### config.mk
export PLATFORM = asap7
export DESIGN_NAME = uart_link_controller
export DESIGN_NICKNAME = d
export VERILOG_FILES = /design/src/rtl/uart_link_controller.sv
export SDC_FILE = /design/constraint.sdc
export NUM_CORES = 1
export LEC_CHECK = 0
export ABC_CLOCK_PERIOD_IN_PS = 220
export BUFFER_PORTS_ARGS = -buffer_cell BUFx2_ASAP7_75t_R
export CORE_ASPECT_RATIO = 1.1
export CORE_UTILIZATION = 45
export CORNER = TC
export CTS_CLUSTER_SIZE = 16
export DETAILED_ROUTE_END_ITERATION = 10
export PLACE_DENSITY = 0.72
export RECOVER_POWER = 50
export SLEW_MARGIN = 15
export SYNTH_ARGS = -nofsm -noshare
export SYNTH_HDL_FRONTEND = slang
export SYNTH_SLANG_ARGS = --single-unit
### constraint.sdc
# times in ps, capacitances in fF
create_clock -name clk -period 220 [get_ports clk]
set_input_delay 44 -clock clk [delete_from_list [all_inputs] [get_ports clk]]
set_output_delay 44 -clock clk [all_outputs]
set_load 1 [all_outputs]
### src/rtl/uart_link_controller.sv
// uart_link_controller
// Shares one UART transmitter between two requesters (round-robin) and drains
// the UART receiver into a valid/ready stream. The UART has no TX-busy flag,
// so each frame is paced by an internal timer covering the frame plus a gap.

module uart_link_controller #(
    parameter int WORD_LENGTH  = 8,
    parameter int CLKS_PER_BIT = 16,
    parameter int FRAME_BITS   = 11,
    parameter int GAP_CLKS     = 16
) (
    input  logic                   clk,
    input  logic                   reset,
    input  logic                   req0,
    input  logic [WORD_LENGTH-1:0] data0,
    output logic                   ack0,
    input  logic                   req1,
    input  logic [WORD_LENGTH-1:0] data1,
    output logic                   ack1,
    output logic [WORD_LENGTH-1:0] DATATX,
    output logic                   Transmit,
    output logic                   tx_busy,
    input  logic                   RX_FLAG,
    input  logic [WORD_LENGTH-1:0] DATARX,
    input  logic                   ParityError,
    output logic                   Clear_RX_Flag,
    output logic                   rx_valid,
    input  logic                   rx_ready,
    output logic [WORD_LENGTH-1:0] rx_data,
    output logic                   rx_perr,
    output logic [7:0]             perr_count
);

    localparam int FRAME_CLKS = FRAME_BITS * CLKS_PER_BIT + GAP_CLKS;
    localparam int TIMER_W    = $clog2(FRAME_CLKS);
    localparam logic [TIMER_W-1:0] TIMER_LOAD = TIMER_W'(FRAME_CLKS - 1);

    typedef enum logic [1:0] {
        IDLE  = 2'd0,
        GRANT = 2'd1,
        FIRE  = 2'd2,
        WAIT  = 2'd3
    } tx_state_e;

    tx_state_e              state_q, state_d;
    logic [TIMER_W-1:0]     timer_q, timer_d;
    logic                   last_grant_q, last_grant_d;
    logic [WORD_LENGTH-1:0] datatx_q, datatx_d;
    logic                   winner;

    logic [WORD_LENGTH-1:0] rx_data_q, rx_data_d;
    logic                   rx_perr_q, rx_perr_d;
    logic                   rx_valid_q, rx_valid_d;
    logic                   clr_pending_q, clr_pending_d;
    logic                   clear_q, clear_d;
    logic [7:0]             perr_count_q, perr_count_d;
    logic                   capture;

    // TX sequencing: arbitrate in IDLE, latch the winner's byte, fire, then wait out the frame
    always_comb begin
        state_d      = state_q;
        timer_d      = timer_q;
        last_grant_d = last_grant_q;
        datatx_d     = datatx_q;
        winner       = 1'b0;
        case (state_q)
            IDLE: begin
                if (req0 || req1) begin
                    winner       = (req0 && req1) ? ~last_grant_q : req1;
                    last_grant_d = winner;
                    datatx_d     = winner ? data1 : data0;
                    state_d      = GRANT;
                end
            end
            GRANT: begin
                state_d = FIRE;
            end
            FIRE: begin
                timer_d = TIMER_LOAD;
                state_d = WAIT;
            end
            WAIT: begin
                if (timer_q == '0) begin
                    state_d = IDLE;
                end else begin
                    timer_d = timer_q - TIMER_W'(1);
                end
            end
            default: begin
                state_d = IDLE;
            end
        endcase
    end

    // RX drain: capture once per flag when the output slot is free or being consumed
    always_comb begin
        rx_data_d     = rx_data_q;
        rx_perr_d     = rx_perr_q;
        rx_valid_d    = rx_valid_q;
        clr_pending_d = clr_pending_q;
        clear_d       = 1'b0;
        perr_count_d  = perr_count_q;
        capture       = RX_FLAG && !clr_pending_q && (!rx_valid_q || rx_ready);
        if (capture) begin
            rx_data_d     = DATARX;
            rx_perr_d     = ParityError;
            rx_valid_d    = 1'b1;
            clr_pending_d = 1'b1;
            clear_d       = 1'b1;
            if (ParityError && (perr_count_q != 8'hFF)) begin
                perr_count_d = perr_count_q + 8'd1;
            end
        end else begin
            if (rx_valid_q && rx_ready) begin
                rx_valid_d = 1'b0;
            end
            if (!RX_FLAG) begin
                clr_pending_d = 1'b0;
            end
        end
    end

    // State registers for both paths, synchronous reset
    always_ff @(posedge clk) begin
        if (reset) begin
            state_q       <= IDLE;
            timer_q       <= '0;
            last_grant_q  <= 1'b1;
            datatx_q      <= '0;
            rx_data_q     <= '0;
            rx_perr_q     <= 1'b0;
            rx_valid_q    <= 1'b0;
            clr_pending_q <= 1'b0;
            clear_q       <= 1'b0;
            perr_count_q  <= 8'd0;
        end else begin
            state_q       <= state_d;
            timer_q       <= timer_d;
            last_grant_q  <= last_grant_d;
            datatx_q      <= datatx_d;
            rx_data_q     <= rx_data_d;
            rx_perr_q     <= rx_perr_d;
            rx_valid_q    <= rx_valid_d;
            clr_pending_q <= clr_pending_d;
            clear_q       <= clear_d;
            perr_count_q  <= perr_count_d;
        end
    end

    assign ack0          = (state_q == GRANT) && !last_grant_q;
    assign ack1          = (state_q == GRANT) && last_grant_q;
    assign Transmit      = (state_q == FIRE);
    assign tx_busy       = (state_q != IDLE);
    assign DATATX        = datatx_q;
    assign Clear_RX_Flag = clear_q;
    assign rx_valid      = rx_valid_q;
    assign rx_data       = rx_data_q;
    assign rx_perr       = rx_perr_q;
    assign perr_count    = perr_count_q;

endmodule

### asap7_excerpts/config.mk
# From asap7/config.mk (excerpt)
# A value set with ?= is a default, which the design's own settings replace.
export DONT_USE_CELLS          = *x1p*_ASAP7* *xp*_ASAP7*
export DONT_USE_CELLS          += SDF* ICG*
export MIN_ROUTING_LAYER       ?= M2
export MIN_CLK_ROUTING_LAYER   ?= M4
export MAX_ROUTING_LAYER       ?= M7
### asap7_excerpts/tech.lef
# From asap7/lef/asap7_tech_1x_201209.lef (excerpt)
LAYER M1
  TYPE ROUTING ;
  DIRECTION VERTICAL ;
  PITCH 0.036 ;
  WIDTH 0.018 ;
END M1
LAYER M2
  TYPE ROUTING ;
  DIRECTION HORIZONTAL ;
  WIDTH 0.018 ;
  PITCH 0.045 0.036 ;
END M2
LAYER M3
  TYPE ROUTING ;
  DIRECTION VERTICAL ;
  PITCH 0.036 ;
  WIDTH 0.018 ;
END M3
LAYER M4
  TYPE ROUTING ;
  DIRECTION HORIZONTAL ;
  PITCH 0.048 ;
  WIDTH 0.024 ;
END M4
LAYER M5
  TYPE ROUTING ;
  DIRECTION VERTICAL ;
  PITCH 0.048 ;
  WIDTH 0.024 ;
END M5
LAYER M6
  TYPE ROUTING ;
  DIRECTION HORIZONTAL ;
  PITCH 0.064 ;
  WIDTH 0.032 ;
END M6
LAYER M7
  TYPE ROUTING ;
  DIRECTION VERTICAL ;
  PITCH 0.064 ;
  WIDTH 0.032 ;
  TYPE ROUTING ;
  DIRECTION VERTICAL ;
END M7
# From asap7/lef/asap7sc7p5t_28_R_1x_220121a.lef (excerpt)
SITE asap7sc7p5t
  CLASS CORE ;
  SIZE 0.054 BY 0.270 ;
END asap7sc7p5t
### asap7_excerpts/setRC.tcl
# From asap7/setRC.tcl (excerpt)
# kohm/um and fF/um, for estimates until the routed wires are extracted.
set_layer_rc -layer M2 -resistance 4.62311E-02 -capacitance 1.84542E-01
set_layer_rc -layer M3 -resistance 3.63251E-02 -capacitance 1.53955E-01
set_layer_rc -layer M4 -resistance 2.03083E-02 -capacitance 1.89434E-01
set_layer_rc -layer M5 -resistance 1.93005E-02 -capacitance 1.71593E-01
set_layer_rc -layer M6 -resistance 1.18619E-02 -capacitance 1.76146E-01
set_layer_rc -layer M7 -resistance 1.25311E-02 -capacitance 1.47030E-01
set_wire_rc -signal -resistance 3.23151E-02 -capacitance 1.73323E-01
set_wire_rc -clock -resistance 5.13971E-02 -capacitance 1.44549E-01
### asap7_excerpts/cells.lib
/* Parts of the Liberty data used for synthesis and timing (excerpt, values as in the source). It
   holds, for a selection of cell families, the type with the most total area after synthesis of run
   1. Some cells of the worst setup path after synthesis of run 1 are included. Some of that path's
   arcs have their delay table, with only the index points near the path's slews and loads. Of an
   arc's conditions, only those that set its delay on the path are kept. All files have the units
   and conditions of the first. Other cells, attributes and tables are omitted. */
/* asap7/lib/NLDM/asap7sc7p5t_AO_RVT_TT_nldm_211120.lib.gz */
library (asap7sc7p5t_AO_RVT_TT_nldm_211120) {
  delay_model : table_lookup;
  capacitive_load_unit (1,ff);
  leakage_power_unit : "1pW";
  time_unit : "1ps";
  voltage_unit : "1V";
  nom_temperature : 25;
  nom_voltage : 0.7;
  operating_conditions (PVT_0P7V_25C) {
    process : 1;
    temperature : 25;
    voltage : 0.7;
  }
  lu_table_template (delay_template_7x7_x1) {
    variable_1 : input_net_transition;
    variable_2 : total_output_net_capacitance;
  }
  cell (AO21x1_ASAP7_75t_R) {
    area : 0.08748;
    pin (Y) {
      direction : output;
      function : "(A1 * A2) + (B)";
      timing () {
        related_pin : "A1";
        timing_sense : positive_unate;
        timing_type : combinational;
        cell_fall (delay_template_7x7_x1) {
          index_1 ("10, 20");
          index_2 ("0.72, 1.44");
          values ( \
            "21.1685, 24.2102", \
            "24.4273, 27.4572" \
          );
        }
      }
    }
    pin (A1) {
      direction : input;
      capacitance : 0.556025;
      rise_capacitance : 0.556025;
      fall_capacitance : 0.547479;
    }
    pin (A2) {
      direction : input;
      capacitance : 0.57002;
      rise_capacitance : 0.57002;
      fall_capacitance : 0.56961;
    }
    pin (B) {
      direction : input;
      capacitance : 0.570737;
      rise_capacitance : 0.56451;
      fall_capacitance : 0.570737;
    }
  }
  cell (AOI221x1_ASAP7_75t_R) {
    area : 0.20412;
    pin (Y) {
      direction : output;
      function : "(!A1 * !B1 * !C) + (!A1 * !B2 * !C) + (!A2 * !B1 * !C) + (!A2 * !B2 * !C)";
      timing () {
        related_pin : "A2";
        timing_sense : negative_unate;
        timing_type : combinational;
        when : "(A1 * B1 * !B2 * !C)";
        cell_rise (delay_template_7x7_x1) {
          index_1 ("10, 20");
          index_2 ("0.72, 1.44");
          values ( \
            "15.8554, 20.0742", \
            "18.1658, 22.3926" \
          );
        }
      }
    }
    pin (A1) {
      direction : input;
      capacitance : 0.882277;
      rise_capacitance : 0.86557;
      fall_capacitance : 0.882277;
    }
    pin (A2) {
      direction : input;
      capacitance : 0.835462;
      rise_capacitance : 0.826787;
      fall_capacitance : 0.835462;
    }
    pin (B1) {
      direction : input;
      capacitance : 0.88196;
      rise_capacitance : 0.869518;
      fall_capacitance : 0.88196;
    }
    pin (B2) {
      direction : input;
      capacitance : 0.841105;
      rise_capacitance : 0.8349;
      fall_capacitance : 0.841105;
    }
    pin (C) {
      direction : input;
      capacitance : 0.869254;
      rise_capacitance : 0.869254;
      fall_capacitance : 0.868518;
    }
  }
}
/* asap7/lib/NLDM/asap7sc7p5t_INVBUF_RVT_TT_nldm_220122.lib.gz */
library (asap7sc7p5t_INVBUF_RVT_TT_nldm_211120) {
  lu_table_template (delay_template_7x7_x1) {
    variable_1 : input_net_transition;
    variable_2 : total_output_net_capacitance;
  }
  cell (BUFx6f_ASAP7_75t_R) {
    area : 0.1458;
    pin (Y) {
      direction : output;
      function : "A";
      timing () {
        related_pin : "A";
        timing_sense : positive_unate;
        timing_type : combinational;
        cell_fall (delay_template_7x7_x1) {
          index_1 ("10, 20");
          index_2 ("5.76, 11.52, 23.04");
          values ( \
            "19.9362, 23.7036, 30.4251", \
            "23.4789, 27.2467, 33.9522" \
          );
        }
      }
    }
    pin (A) {
      direction : input;
      capacitance : 1.20287;
      rise_capacitance : 1.20169;
      fall_capacitance : 1.20287;
    }
  }
  cell (INVx1_ASAP7_75t_R) {
    area : 0.04374;
    leakage_power () {
      value : 51.1588;
    }
    pin (Y) {
      direction : output;
      function : "!A";
    }
    pin (A) {
      direction : input;
      capacitance : 0.619928;
      rise_capacitance : 0.619928;
      fall_capacitance : 0.619647;
    }
  }
}
/* asap7/lib/NLDM/asap7sc7p5t_OA_RVT_TT_nldm_211120.lib.gz */
library (asap7sc7p5t_OA_RVT_TT_nldm_211120) {
  cell (OA211x2_ASAP7_75t_R) {
    area : 0.11664;
    leakage_power () {
      value : 158.446;
    }
    pin (Y) {
      direction : output;
      function : "(A1 * B * C) + (A2 * B * C)";
    }
    pin (A1) {
      direction : input;
      capacitance : 0.488092;
      rise_capacitance : 0.483123;
      fall_capacitance : 0.488092;
    }
    pin (A2) {
      direction : input;
      capacitance : 0.516908;
      rise_capacitance : 0.516651;
      fall_capacitance : 0.516908;
    }
    pin (B) {
      direction : input;
      capacitance : 0.393812;
      rise_capacitance : 0.393812;
      fall_capacitance : 0.387549;
    }
    pin (C) {
      direction : input;
      capacitance : 0.404454;
      rise_capacitance : 0.404454;
      fall_capacitance : 0.395856;
    }
  }
}
/* asap7/lib/NLDM/asap7sc7p5t_SEQ_RVT_TT_nldm_220123.lib */
library (asap7sc7p5t_SEQ_RVT_TT_nldm_220123) {
  lu_table_template (delay_template_7x7) {
    variable_1 : input_net_transition;
    variable_2 : total_output_net_capacitance;
  }
  cell (DFFHQNx1_ASAP7_75t_R) {
    area : 0.2916;
    leakage_power () {
      value : 229.737;
    }
    pin (QN) {
      direction : output;
      function : "IQN";
      timing () {
        related_pin : "CLK";
        timing_sense : non_unate;
        timing_type : rising_edge;
        cell_fall (delay_template_7x7) {
          index_1 ("5, 10");
          index_2 ("1.44, 2.88, 5.76");
          values ( \
            "50.6291, 58.9449, 71.3712", \
            "52.3665, 60.6831, 73.1098" \
          );
        }
      }
    }
    pin (CLK) {
      direction : input;
      capacitance : 0.474736;
      rise_capacitance : 0.474467;
      fall_capacitance : 0.474736;
    }
    pin (D) {
      direction : input;
      capacitance : 0.558822;
      rise_capacitance : 0.558822;
      fall_capacitance : 0.555706;
    }
    ff (IQN,IQNN) {
      clocked_on : "CLK";
      next_state : "!D";
    }
  }
}
/* asap7/lib/NLDM/asap7sc7p5t_SIMPLE_RVT_TT_nldm_211120.lib.gz */
library (asap7sc7p5t_SIMPLE_RVT_TT_nldm_211120) {
  lu_table_template (delay_template_7x7_x1) {
    variable_1 : input_net_transition;
    variable_2 : total_output_net_capacitance;
  }
  cell (AND3x4_ASAP7_75t_R) {
    area : 0.20412;
    pin (Y) {
      direction : output;
      function : "(A * B * C)";
      timing () {
        related_pin : "C";
        timing_sense : positive_unate;
        timing_type : combinational;
        cell_fall (delay_template_7x7_x1) {
          index_1 ("5, 10, 20, 40");
          index_2 ("2.88, 5.76");
          values ( \
            "27.4909, 31.0046", \
            "29.1623, 32.6769", \
            "32.6941, 36.2217", \
            "40.268, 43.7682" \
          );
        }
      }
    }
    pin (A) {
      direction : input;
      capacitance : 0.994911;
      rise_capacitance : 0.993495;
      fall_capacitance : 0.994911;
    }
    pin (B) {
      direction : input;
      capacitance : 0.952843;
      rise_capacitance : 0.952843;
      fall_capacitance : 0.916372;
    }
    pin (C) {
      direction : input;
      capacitance : 0.984791;
      rise_capacitance : 0.984791;
      fall_capacitance : 0.947261;
    }
  }
  cell (AND5x2_ASAP7_75t_R) {
    area : 0.2916;
    pin (Y) {
      direction : output;
      function : "(A * B * C * D * E)";
      timing () {
        related_pin : "B";
        timing_sense : positive_unate;
        timing_type : combinational;
        cell_fall (delay_template_7x7_x1) {
          index_1 ("20, 40, 80, 160");
          index_2 ("5.76, 11.52");
          values ( \
            "36.0933, 45.8721", \
            "43.0602, 52.8563", \
            "53.9343, 63.8692", \
            "69.1802, 79.3287" \
          );
        }
      }
    }
    pin (A) {
      direction : input;
      capacitance : 0.997415;
      rise_capacitance : 0.99156;
      fall_capacitance : 0.997415;
    }
    pin (B) {
      direction : input;
      capacitance : 0.948971;
      rise_capacitance : 0.948971;
      fall_capacitance : 0.914831;
    }
    pin (C) {
      direction : input;
      capacitance : 0.977818;
      rise_capacitance : 0.977818;
      fall_capacitance : 0.94302;
    }
    pin (D) {
      direction : input;
      capacitance : 0.947618;
      rise_capacitance : 0.947618;
      fall_capacitance : 0.90668;
    }
    pin (E) {
      direction : input;
      capacitance : 0.934934;
      rise_capacitance : 0.934934;
      fall_capacitance : 0.895598;
    }
  }
}
Use of the excerpt's cells after synthesis of run 1.
Instances and area: DFFHQNx1 (number 39, area 11.372 µm²); OA211x2 (number 28, area 3.266 µm²); INVx1 (number 39, area 1.706 µm²); AO21x1 (number 18, area 1.575 µm²); AND5x2 (number 2, area 0.583 µm²); BUFx6f (number 3, area 0.437 µm²); AOI221x1 (number 2, area 0.408 µm²); AND3x4 (number 1, area 0.204 µm²); other types (19) (number 91, area 9.098 µm²); all cells (number 223, area 28.650 µm²).

Slew, load and delay along the worst setup path after synthesis of run 1. OpenSTA, ideal clock, no wires.

Path kind: flip-flop to flip-flop. Clock arrival at the launching flip-flop: 0.0 ps.

Arc by arc: DFFHQNx1 (arc CLK->QN, edges rise->fall, input slew 0.0 ps, fanout 6, load capacitance 4.72 fF, arc delay 65.1 ps); AND5x2 (arc B->Y, edges fall->fall, input slew 46.6 ps, fanout 4, load capacitance 3.54 fF, arc delay 41.1 ps); AND3x4 (arc C->Y, edges fall->fall, input slew 18.0 ps, fanout 6, load capacitance 3.96 fF, arc delay 33.3 ps); AO21x1 (arc A1->Y, edges fall->fall, input slew 14.0 ps, fanout 1, load capacitance 1.20 fF, arc delay 24.5 ps); BUFx6f (arc A->Y, edges fall->fall, input slew 13.0 ps, fanout 6, load capacitance 5.88 fF, arc delay 21.1 ps); AOI221x1 (arc A2->Y, edges fall->rise, input slew 11.4 ps, fanout 1, load capacitance 0.56 fF, arc delay 15.2 ps).

Arrival time: 200.3 ps. Data required time: 199.9 ps. Path slack: -0.5 ps.

==> flow_summary.toml, run 1 <==
[floorplan]
die_w_um = 9.607
core_area_um2 = 61.24
die_area_um2 = 99.61
initial_utilization_pct = 46.79
row_count = 30
pin_count = 62
die_h_um = 10.37

[routing]
wl_per_cell_um = 1.462
drc = 0
drtIter0Drc = 21
wl_um = 560
first_pass_iters = 2
vias_per_cell = 5.880
ant_nets = 0
num_vias = 2252

[pwr]
p_per_area_nw_per_um2 = 15080
vdd_drop_max_v = 0.004552
leakage_nw = 36.48

[cells_and_area]
layout_commonest_cell = "BUFx2"
seqCellArea_um2 = 11.37
multi_input_area_um2 = 14.64
fillers = 353
area_growth_pct = 36.03
fin_util_pct = 63.64
nets = 353
drive_gt1_share_pct = 54.80
diodes = 0
layout_common_cells = "65 x BUFx2, 39 x DFFHQNx1, 39 x BUFx3"

[timing]
setup_ws_ps = -12.33
fmax_ghz = 4.304
worst_pin_slew_ps = 64.12
maxSlewViolCount = 0
clock_skew_ps = 4.947
fin_crit_ps = 232.3
slew_headroom_pct = 79.96
finalCritPeriodShare_pct = 105.6
finalHoldViolCount = 0
setup_violations = 4
rsz0062_at_grt = "yes"

[critical_path]
critPathRequiredTime_ps = 176
critPathLaunch = "last_grant_q"
worstPathCellList = "BUFx3 -> AND3x1 -> BUFx3"
slowest_delay_ps = 65
reg2reg_slack_ps = 5
ff2ff_path_depth = 5
crit_path_frequent_cell = "BUFx3"
cp_data_arrival_time_ps = 188
cpMaxStageDelayCell = "DFFHQNx1"
worstSetupEndpointType = "primary output"
cp-endpoint = "ack0"
worstReg2RegStart = "perr_count[0]"
crit_fanout = 5
reg2reg_to = "perr_count[2]"
start_kind = "flop"
path_class = "reg -> out"

[global_route]
grtUsagem4_pct = 2.577
m3_usage_pct = 13.25
first_global_vias = 2225
grt_remaining_overflow = 0
grt_usage_pct = 7.168
grt_max_degree = 19
grt_pass1_wl_um = 938
grt_use_m2_pct = 16.41
grt_most_used_layer = "M2"

[logic_synthesis]
synth_cell_types = 27
synth-seq-cells = 39
syn-cell-area_um2 = 28.65
ys_warn_count = 1
synth_comb_area_leader = "compound AO/OA/AOI/OAI gates"
seq_area_frac_synth_pct = 39.69
syn-num-nets = 254
synth_xor_area_share_pct = 1.120
synth-compound-area-share_pct = 29.47
synth_adder_area_share_pct = 0
synth_area_per_cell_um2 = 0.1285
syn_inst = 223
yosys.area_share.simple_pct = 20.05

[clocking]
cts_tree = "done"
cts_hold_buf = 0
insertion_delay_ps = 55
clk_pin_slew_ps = 38
htree_levels = 2
cts_sinks = 39
cts_buffers = 5
cts_root_buf = "BUFx2"
clock_path_buffers = 2

[run_status]
violations = "negative setup slack"
outcome = "complete, but fails checks"

[placement]
io_buffers = 61
gp_congestion = 0.5187
dp_slack_ps = 7.507
hpwl_um = 430.5

[run]
max_cap_viol_count = 0

[worst_hold_path]
hp-class = "in -> reg"
## flip-flops by register name, indices dropped and copies added (netlist names)
register	count
DATATX	8
perr_count	8
rx_data	8
timer_q	8
state_q	2
Clear_RX_Flag	1
clr_pending_q	1
last_grant_q	1
rx_perr	1
rx_valid	1
## where the power goes
part	internal (mW)	switching [mW]
clock network	0.0845	0.0715
logic	0.102	0.0820
registers	0.236	0.0114
## critical path, delay by kind of cell (launching register included)
family / cells / cell delay (ps)
flip-flops: 1 / 65
buffers and inverters: 2 / 44
AND/OR/NAND/NOR: 1 / 25
## synthesized netlist by cell type
cell | number | area [um2]
OR4x1 | 2 | 0.2041
BUFx4f | 1 | 0.1166
OAI22x1 | 1 | 0.1458
OAI21x1 | 1 | 0.1166
AND3x4 | 1 | 0.2041
INVx1 | 39 | 1.706
XNOR2x2 | 2 | 0.3208
AOI211x1 | 4 | 0.6998
OR2x2 | 11 | 0.9623
AND3x1 | 10 | 0.8748
OR3x1 | 2 | 0.1750
NOR2x1 | 7 | 0.6124
OA21x2 | 8 | 0.8165
AND5x2 | 2 | 0.5832
BUFx2 | 7 | 0.5103
AND4x2 | 1 | 0.1166
NAND2x1 | 16 | 1.400
AND2x2 | 4 | 0.3499
NAND2x2 | 1 | 0.1458
OR5x1 | 1 | 0.1166
AOI21x1 | 11 | 1.283
BUFx6f | 3 | 0.4374
AOI221x1 | 2 | 0.4082
OA211x2 | 28 | 3.266
AO22x1 | 1 | 0.1312
AO21x1 | 18 | 1.575
DFFHQNx1 | 39 | 11.37
## area by class of cell
cell class                 instances  area share [%]
clock buffer                       8           2.656
inverter                          39           4.639
multi-input combinational        134           37.56
sequential                        39           29.18
tap                               60           4.489
timing repair buffer             103           21.47
## stage by stage
step	instance area, um2	std cells	TNS, ps	hold slack (ps)	total power, mW
3_3_place_gp	36.49	362	0	68.90	0.4325
4_1_cts	38.21	376	-31.92	9.945	0.5879
5_1_grt	38.97	383	-67.00	8.941	0.6039
6_report	38.97	383	-30.87	9.556	0.5876
3_5_place_dp	36.49	362	0	67.75	0.4336
2_1_floorplan	28.65	223	0	53.66	0.3823
## logic make-up (layout without fill, tap and decap cells)
kind of cell,after synthesis,count (layout)
flip-flops,39,39
AND/OR/NAND/NOR,58,58
XOR/XNOR,2,2
AO/OA/AOI/OAI,74,74
buffers and inverters,50,150
## repair_timing
item	CTS	global route
endpoints found under the setup margin	7	13
gates cloned	1	0
resized for setup	6	9
pin swaps	0	9
setup buffers	5	7
## worst min-delay path by stage
stage                             start             to  cells past startpoint
final                           RX_FLAG       rx_valid                      3
after global routing            RX_FLAG       rx_valid                      3
after CTS                       RX_FLAG       rx_valid                      3
after detailed placement  perr_count[7]  perr_count[7]                      2
after global placement    perr_count[7]  perr_count[7]                      2
after floorplan                 RX_FLAG       rx_valid                      2
## metal layers
metal  share of wire, %  vias up  routed length, um
M1                    -      956                  -
M4                  8.0       37                 45
M6                    0        0                  0
M7                    0        -                  0
M5                  5.4        0                 30
M3                   45      104                254
M2                   41     1155                230
No activity file was read; power rests on OpenSTA's default activity.
==> run 2, diff against run 1 <==
==> constraint.sdc (replaced) <==
# times in ps, capacitances in fF
create_clock -name clk -period 220 [get_ports clk]
set_input_delay 22 -clock clk [delete_from_list [all_inputs] [get_ports clk]]
set_output_delay 22 -clock clk [all_outputs]
set_load 1 [all_outputs]
==> flow_summary.toml, run 2 (synthesized netlist as in run 1, its figures left out) <==
[timing]
maxSlewViolCount = 0
fin_crit_ps = 213.9
fmax_ghz = 4.674
worst_pin_slew_ps = 65.35
setup_ws_ps = 6.051
setup_violations = 0
rsz0062_at_grt = "yes"
finalCritPeriodShare_pct = 97.25
clock_skew_ps = 5.426
finalHoldViolCount = 0
slew_headroom_pct = 79.58

[critical_path]
reg2reg_to = "timer_q[5]"
worstSetupEndpointType = "flop"
ff2ff_path_depth = 4
critPathRequiredTime_ps = 269
start_kind = "flop"
worstReg2RegStart = "timer_q[3]"
path_class = "reg -> reg"
cp_data_arrival_time_ps = 263
reg2reg_slack_ps = 6
crit_fanout = 6

[placement]
io_buffers = 61
hpwl_um = 438.4
place_inst = 358
gp_congestion = 0.5095
dp_slack_ps = 11.58

[pwr]
total_power_mw = 0.5547
leakage_nw = 34.07
p_per_area_nw_per_um2 = 14540
vdd_drop_max_v = 0.004196

[run_status]
outcome = "complete, no violations"

[cells_and_area]
area_growth_pct = 33.18
nets = 350
instances_no_fill = 380
drive_gt1_share_pct = 52.81
fin_util_pct = 62.31
layout_common_cells = "77 x BUFx2, 38 x DFFHQNx1, 37 x INVx1"
layout_commonest_cell = "BUFx2"
diodes = 0

[clocking]
cts_tree = "done"
cts_root_buf = "BUFx2"
clk_pin_slew_ps = 39
insertion_delay_ps = 55
clock_path_buffers = 2
htree_levels = 2
cts_sinks = 39
cts_buffers = 5

[routing]
drtIter0Drc = 36
num_vias = 2290
vias_per_cell = 6.026
wl_um = 582
ant_nets = 0
wl_per_cell_um = 1.532
first_pass_iters = 3
drc = 0

[global_route]
grt_pass1_wl_um = 959
grt_usage_pct = 7.520
grt_max_degree = 19
first_global_vias = 2255
grt_remaining_overflow = 0

[worst_hold_path]
whs_endpoint = "rx_data[0]"
holdCritStartpoint = "DATARX[0]"
hp-class = "in -> reg"
hold_path_depth = 3

[run]
max_cap_viol_count = 0

[floorplan]
die_w_um = 9.607
initial_utilization_pct = 46.79
die_area_um2 = 99.61
pin_count = 62
core_area_um2 = 61.24
die_h_um = 10.37
row_count = 30
## run 2: cell count changes in the layout (fill, tap and decap cells not counted), sizes merged
cell / delta
INV: +1
BUF: -4
## run 2: power by group
| part | internal (mW) | total [mW] | switching (mW) |
|---|---|---|---|
| clock network | 0.0523 | 0.124 | 0.0717 |
| logic | 0.100 | 0.183 | 0.0821 |
| registers | 0.236 | 0.248 | 0.0118 |
## run 2: timing repair
action	CTS	global route
setup buffers	4	0
hold buffers	11	0
gates resized for setup	7	6
endpoints found under the setup margin	3	4
pin swaps	0	2
endpoints found under the hold margin	13	0
## run 2: how the worst max path moves through the flow
stage	cells after the start	slack [ps]	to	from
after floorplan	5	0.6	timer_q[2]	timer_q[0]
after detailed placement	4	12	perr_count[5]	rx_valid
final	4	6	timer_q[5]	timer_q[3]
after CTS	4	-2	ack1	state_q[0]
after global routing	4	-2	Transmit	state_q[1]
after global placement	4	14	perr_count[5]	rx_valid
## run 2: critical path, stage by stage (launching register included)
cell and delay (ps):
DFFHQNx1 63, AND5x2 45, AND3x4 29, AO21x1 42, AOI211x1 29
## run 2: metrics by stage
step	TNS (ps)	instance area, um2	hold slack [ps]
after global routing	-2.203	38.16	4.132
final	0	38.16	9.368
after global placement	0	36.09	53.95
after detailed placement	0	36.09	54.57
after floorplan	0	28.65	31.66
after CTS	-3.730	38.16	8.217
## run 2: layout make-up
| cell class | instances | area, um2 |
|---|---|---|
| fill | 361 | 23.08 |
| clock inverter | 1 | 0.07290 |
| multi-input combinational | 134 | 14.57 |
| timing repair buffer | 100 | 7.932 |
| inverter | 39 | 1.764 |
| sequential | 39 | 11.39 |
| tap | 60 | 1.750 |
| clock buffer | 7 | 0.6853 |
## run 2: layer usage
| metal | GRT usage, % | up-vias | wire, um |
|---|---|---|---|
| M5 | 3.402 | 0 | 31 |
| M7 | 0 | - | 0 |
| M6 | 0 | 0 | 0 |
| M4 | 3.042 | 38 | 59 |
| M2 | 16.13 | 1187 | 216 |
| M3 | 14.36 | 115 | 274 |
| M1 | - | 950 | - |
==> run 3, diff against run 2 <==
--- a/config.mk
+++ b/config.mk
@@ -10,6 +10,7 @@
 export CORE_ASPECT_RATIO = 1.1
 export CORE_UTILIZATION = 45
 export CORNER = TC
+export CTS_BUF_LIST = BUFx8_ASAP7_75t_R
 export CTS_CLUSTER_SIZE = 16
 export DETAILED_ROUTE_END_ITERATION = 10
 export PLACE_DENSITY = 0.72
==> flow_summary.toml, run 3 (synthesized netlist as in run 1, its figures left out) <==
[floorplan]
die_w_um = 9.607
pin_count = 62
die_area_um2 = 99.61
initial_utilization_pct = 46.79
row_count = 30
die_h_um = 10.37
core_area_um2 = 61.24

[placement]
placed_area_um2 = 36.09
gp_congestion = 0.5095
place_inst = 358
dp_slack_ps = 11.58
hpwl_um = 438.4
io_buffers = 61

[critical_path]
critPathRequiredTime_ps = 198
worstSetupEndpointType = "primary output"
start_kind = "flop"
worstPathCellList = "INVx2 -> BUFx3 -> AND3x1 -> BUFx2"
path_class = "reg -> out"
cp_data_arrival_time_ps = 192
cpMaxStageDelayCell = "DFFHQNx2"
slowest_delay_ps = 65
crit_fanout = 6

[timing]
rsz0062_at_grt = "no"
maxSlewViolCount = 0
finalCritPeriodShare_pct = 97.05
finalHoldViolCount = 0
slew_headroom_pct = 79.75
worst_pin_slew_ps = 64.80
setup_tns_ps = 0
setup_ws_ps = 6.482
fin_crit_ps = 213.5
hold_slack_ps = 3.466
setup_violations = 0
fmax_ghz = 4.683
clock_skew_ps = 2.255

[clocking]
clock_path_buffers = 2
clk_pin_slew_ps = 15
cts_buffers = 5
cts_sinks = 39
cts_root_buf = "BUFx8"
insertion_delay_ps = 47
cts_hold_buf = 0
cts_tree = "done"
htree_levels = 2

[pwr]
p_sw_share_pct = 27.62
vdd_drop_max_v = 0.003921
power_frac_clock_pct = 28.1
p_sw_mw = 0.1655
total_power_mw = 0.5994
seq_power_share_pct = 41.8
leakage_nw = 33.89
p_per_area_nw_per_um2 = 15820
pwr-share-comb_pct = 30.1
internal-power_mw = 0.4339

[global_route]
grt_pass1_wl_um = 925
grt_max_degree = 19
first_global_vias = 2201
grt_usage_pct = 7.229
grt_remaining_overflow = 0

[cells_and_area]
diodes = 0
multi_input_area_um2 = 14.51
fin_util_pct = 61.86
drive_gt1_share_pct = 51.76
fillers = 360
stdcell_area_um2 = 37.88
instances_no_fill = 373
area_growth_pct = 32.21
layout_commonest_cell = "BUFx2"
nets = 343
layout_common_cells = "64 x BUFx2, 38 x DFFHQNx1, 37 x INVx1"
seqCellArea_um2 = 11.39

[worst_hold_path]
hp-class = "in -> reg"

[routing]
wl_um = 566
wl_per_cell_um = 1.517
first_pass_iters = 4
drc = 0
num_vias = 2260
m3_length_um = 264
drtIter0Drc = 18
wl_m2_um = 209
ant_nets = 0
routed-wl-m4_um = 64
vias_per_cell = 6.059

[run_status]
outcome = "complete, no violations"

[run]
max_cap_viol_count = 0
-- run 3: per-layer routing --
metal	global-route usage (%)	share of wire [%]
M3	13.93	47
M5	2.982	5.1
M6	0	0
M7	0	0
M4	3.000	11
M2	15.55	37
-- run 3: critical path: cells and delay by family, from the launching register on --
kind,cells,cell delay (ps)
buf+inv,3,54
flops,1,65
simple gates,1,25
-- run 3: power by group through the flow --
stage                     sequential [mW]  clock (mW)  combinational, mW
after global placement              0.259           0              0.171
after detailed placement            0.259           0              0.172
final                               0.251       0.168              0.180
after CTS                           0.251       0.171              0.177
after global routing                0.252       0.178              0.189
after floorplan                     0.261           0              0.121
-- run 3: area by class of cell --
class	instances	area share, %
inverters	39	4.580
repair buffers	93	19.32
flip-flops and latches	39	30.06
clock inverters	2	0.3464
clock buffers	6	2.771
well taps	60	4.619
multi-input cells	134	38.30
-- run 3: worst paths after layout --
path / from / endpoint / slack (ps) / cells after the start
worst max-delay path: state_q[0] / ack1 / 6 / 4
worst min-delay path: RX_FLAG / rx_valid / 3 / 3
worst max register to register: timer_q[3] / timer_q[5] / 9 / 4
worst min register to register: perr_count[7] / perr_count[7] / 70 / 2
-- run 3: timing repair --
action	in CTS	in global routing
setup buffers	2	5
hold endpoints to repair	0	0
resized for setup	2	1
gates cloned	0	0
endpoints found under the setup margin	3	3
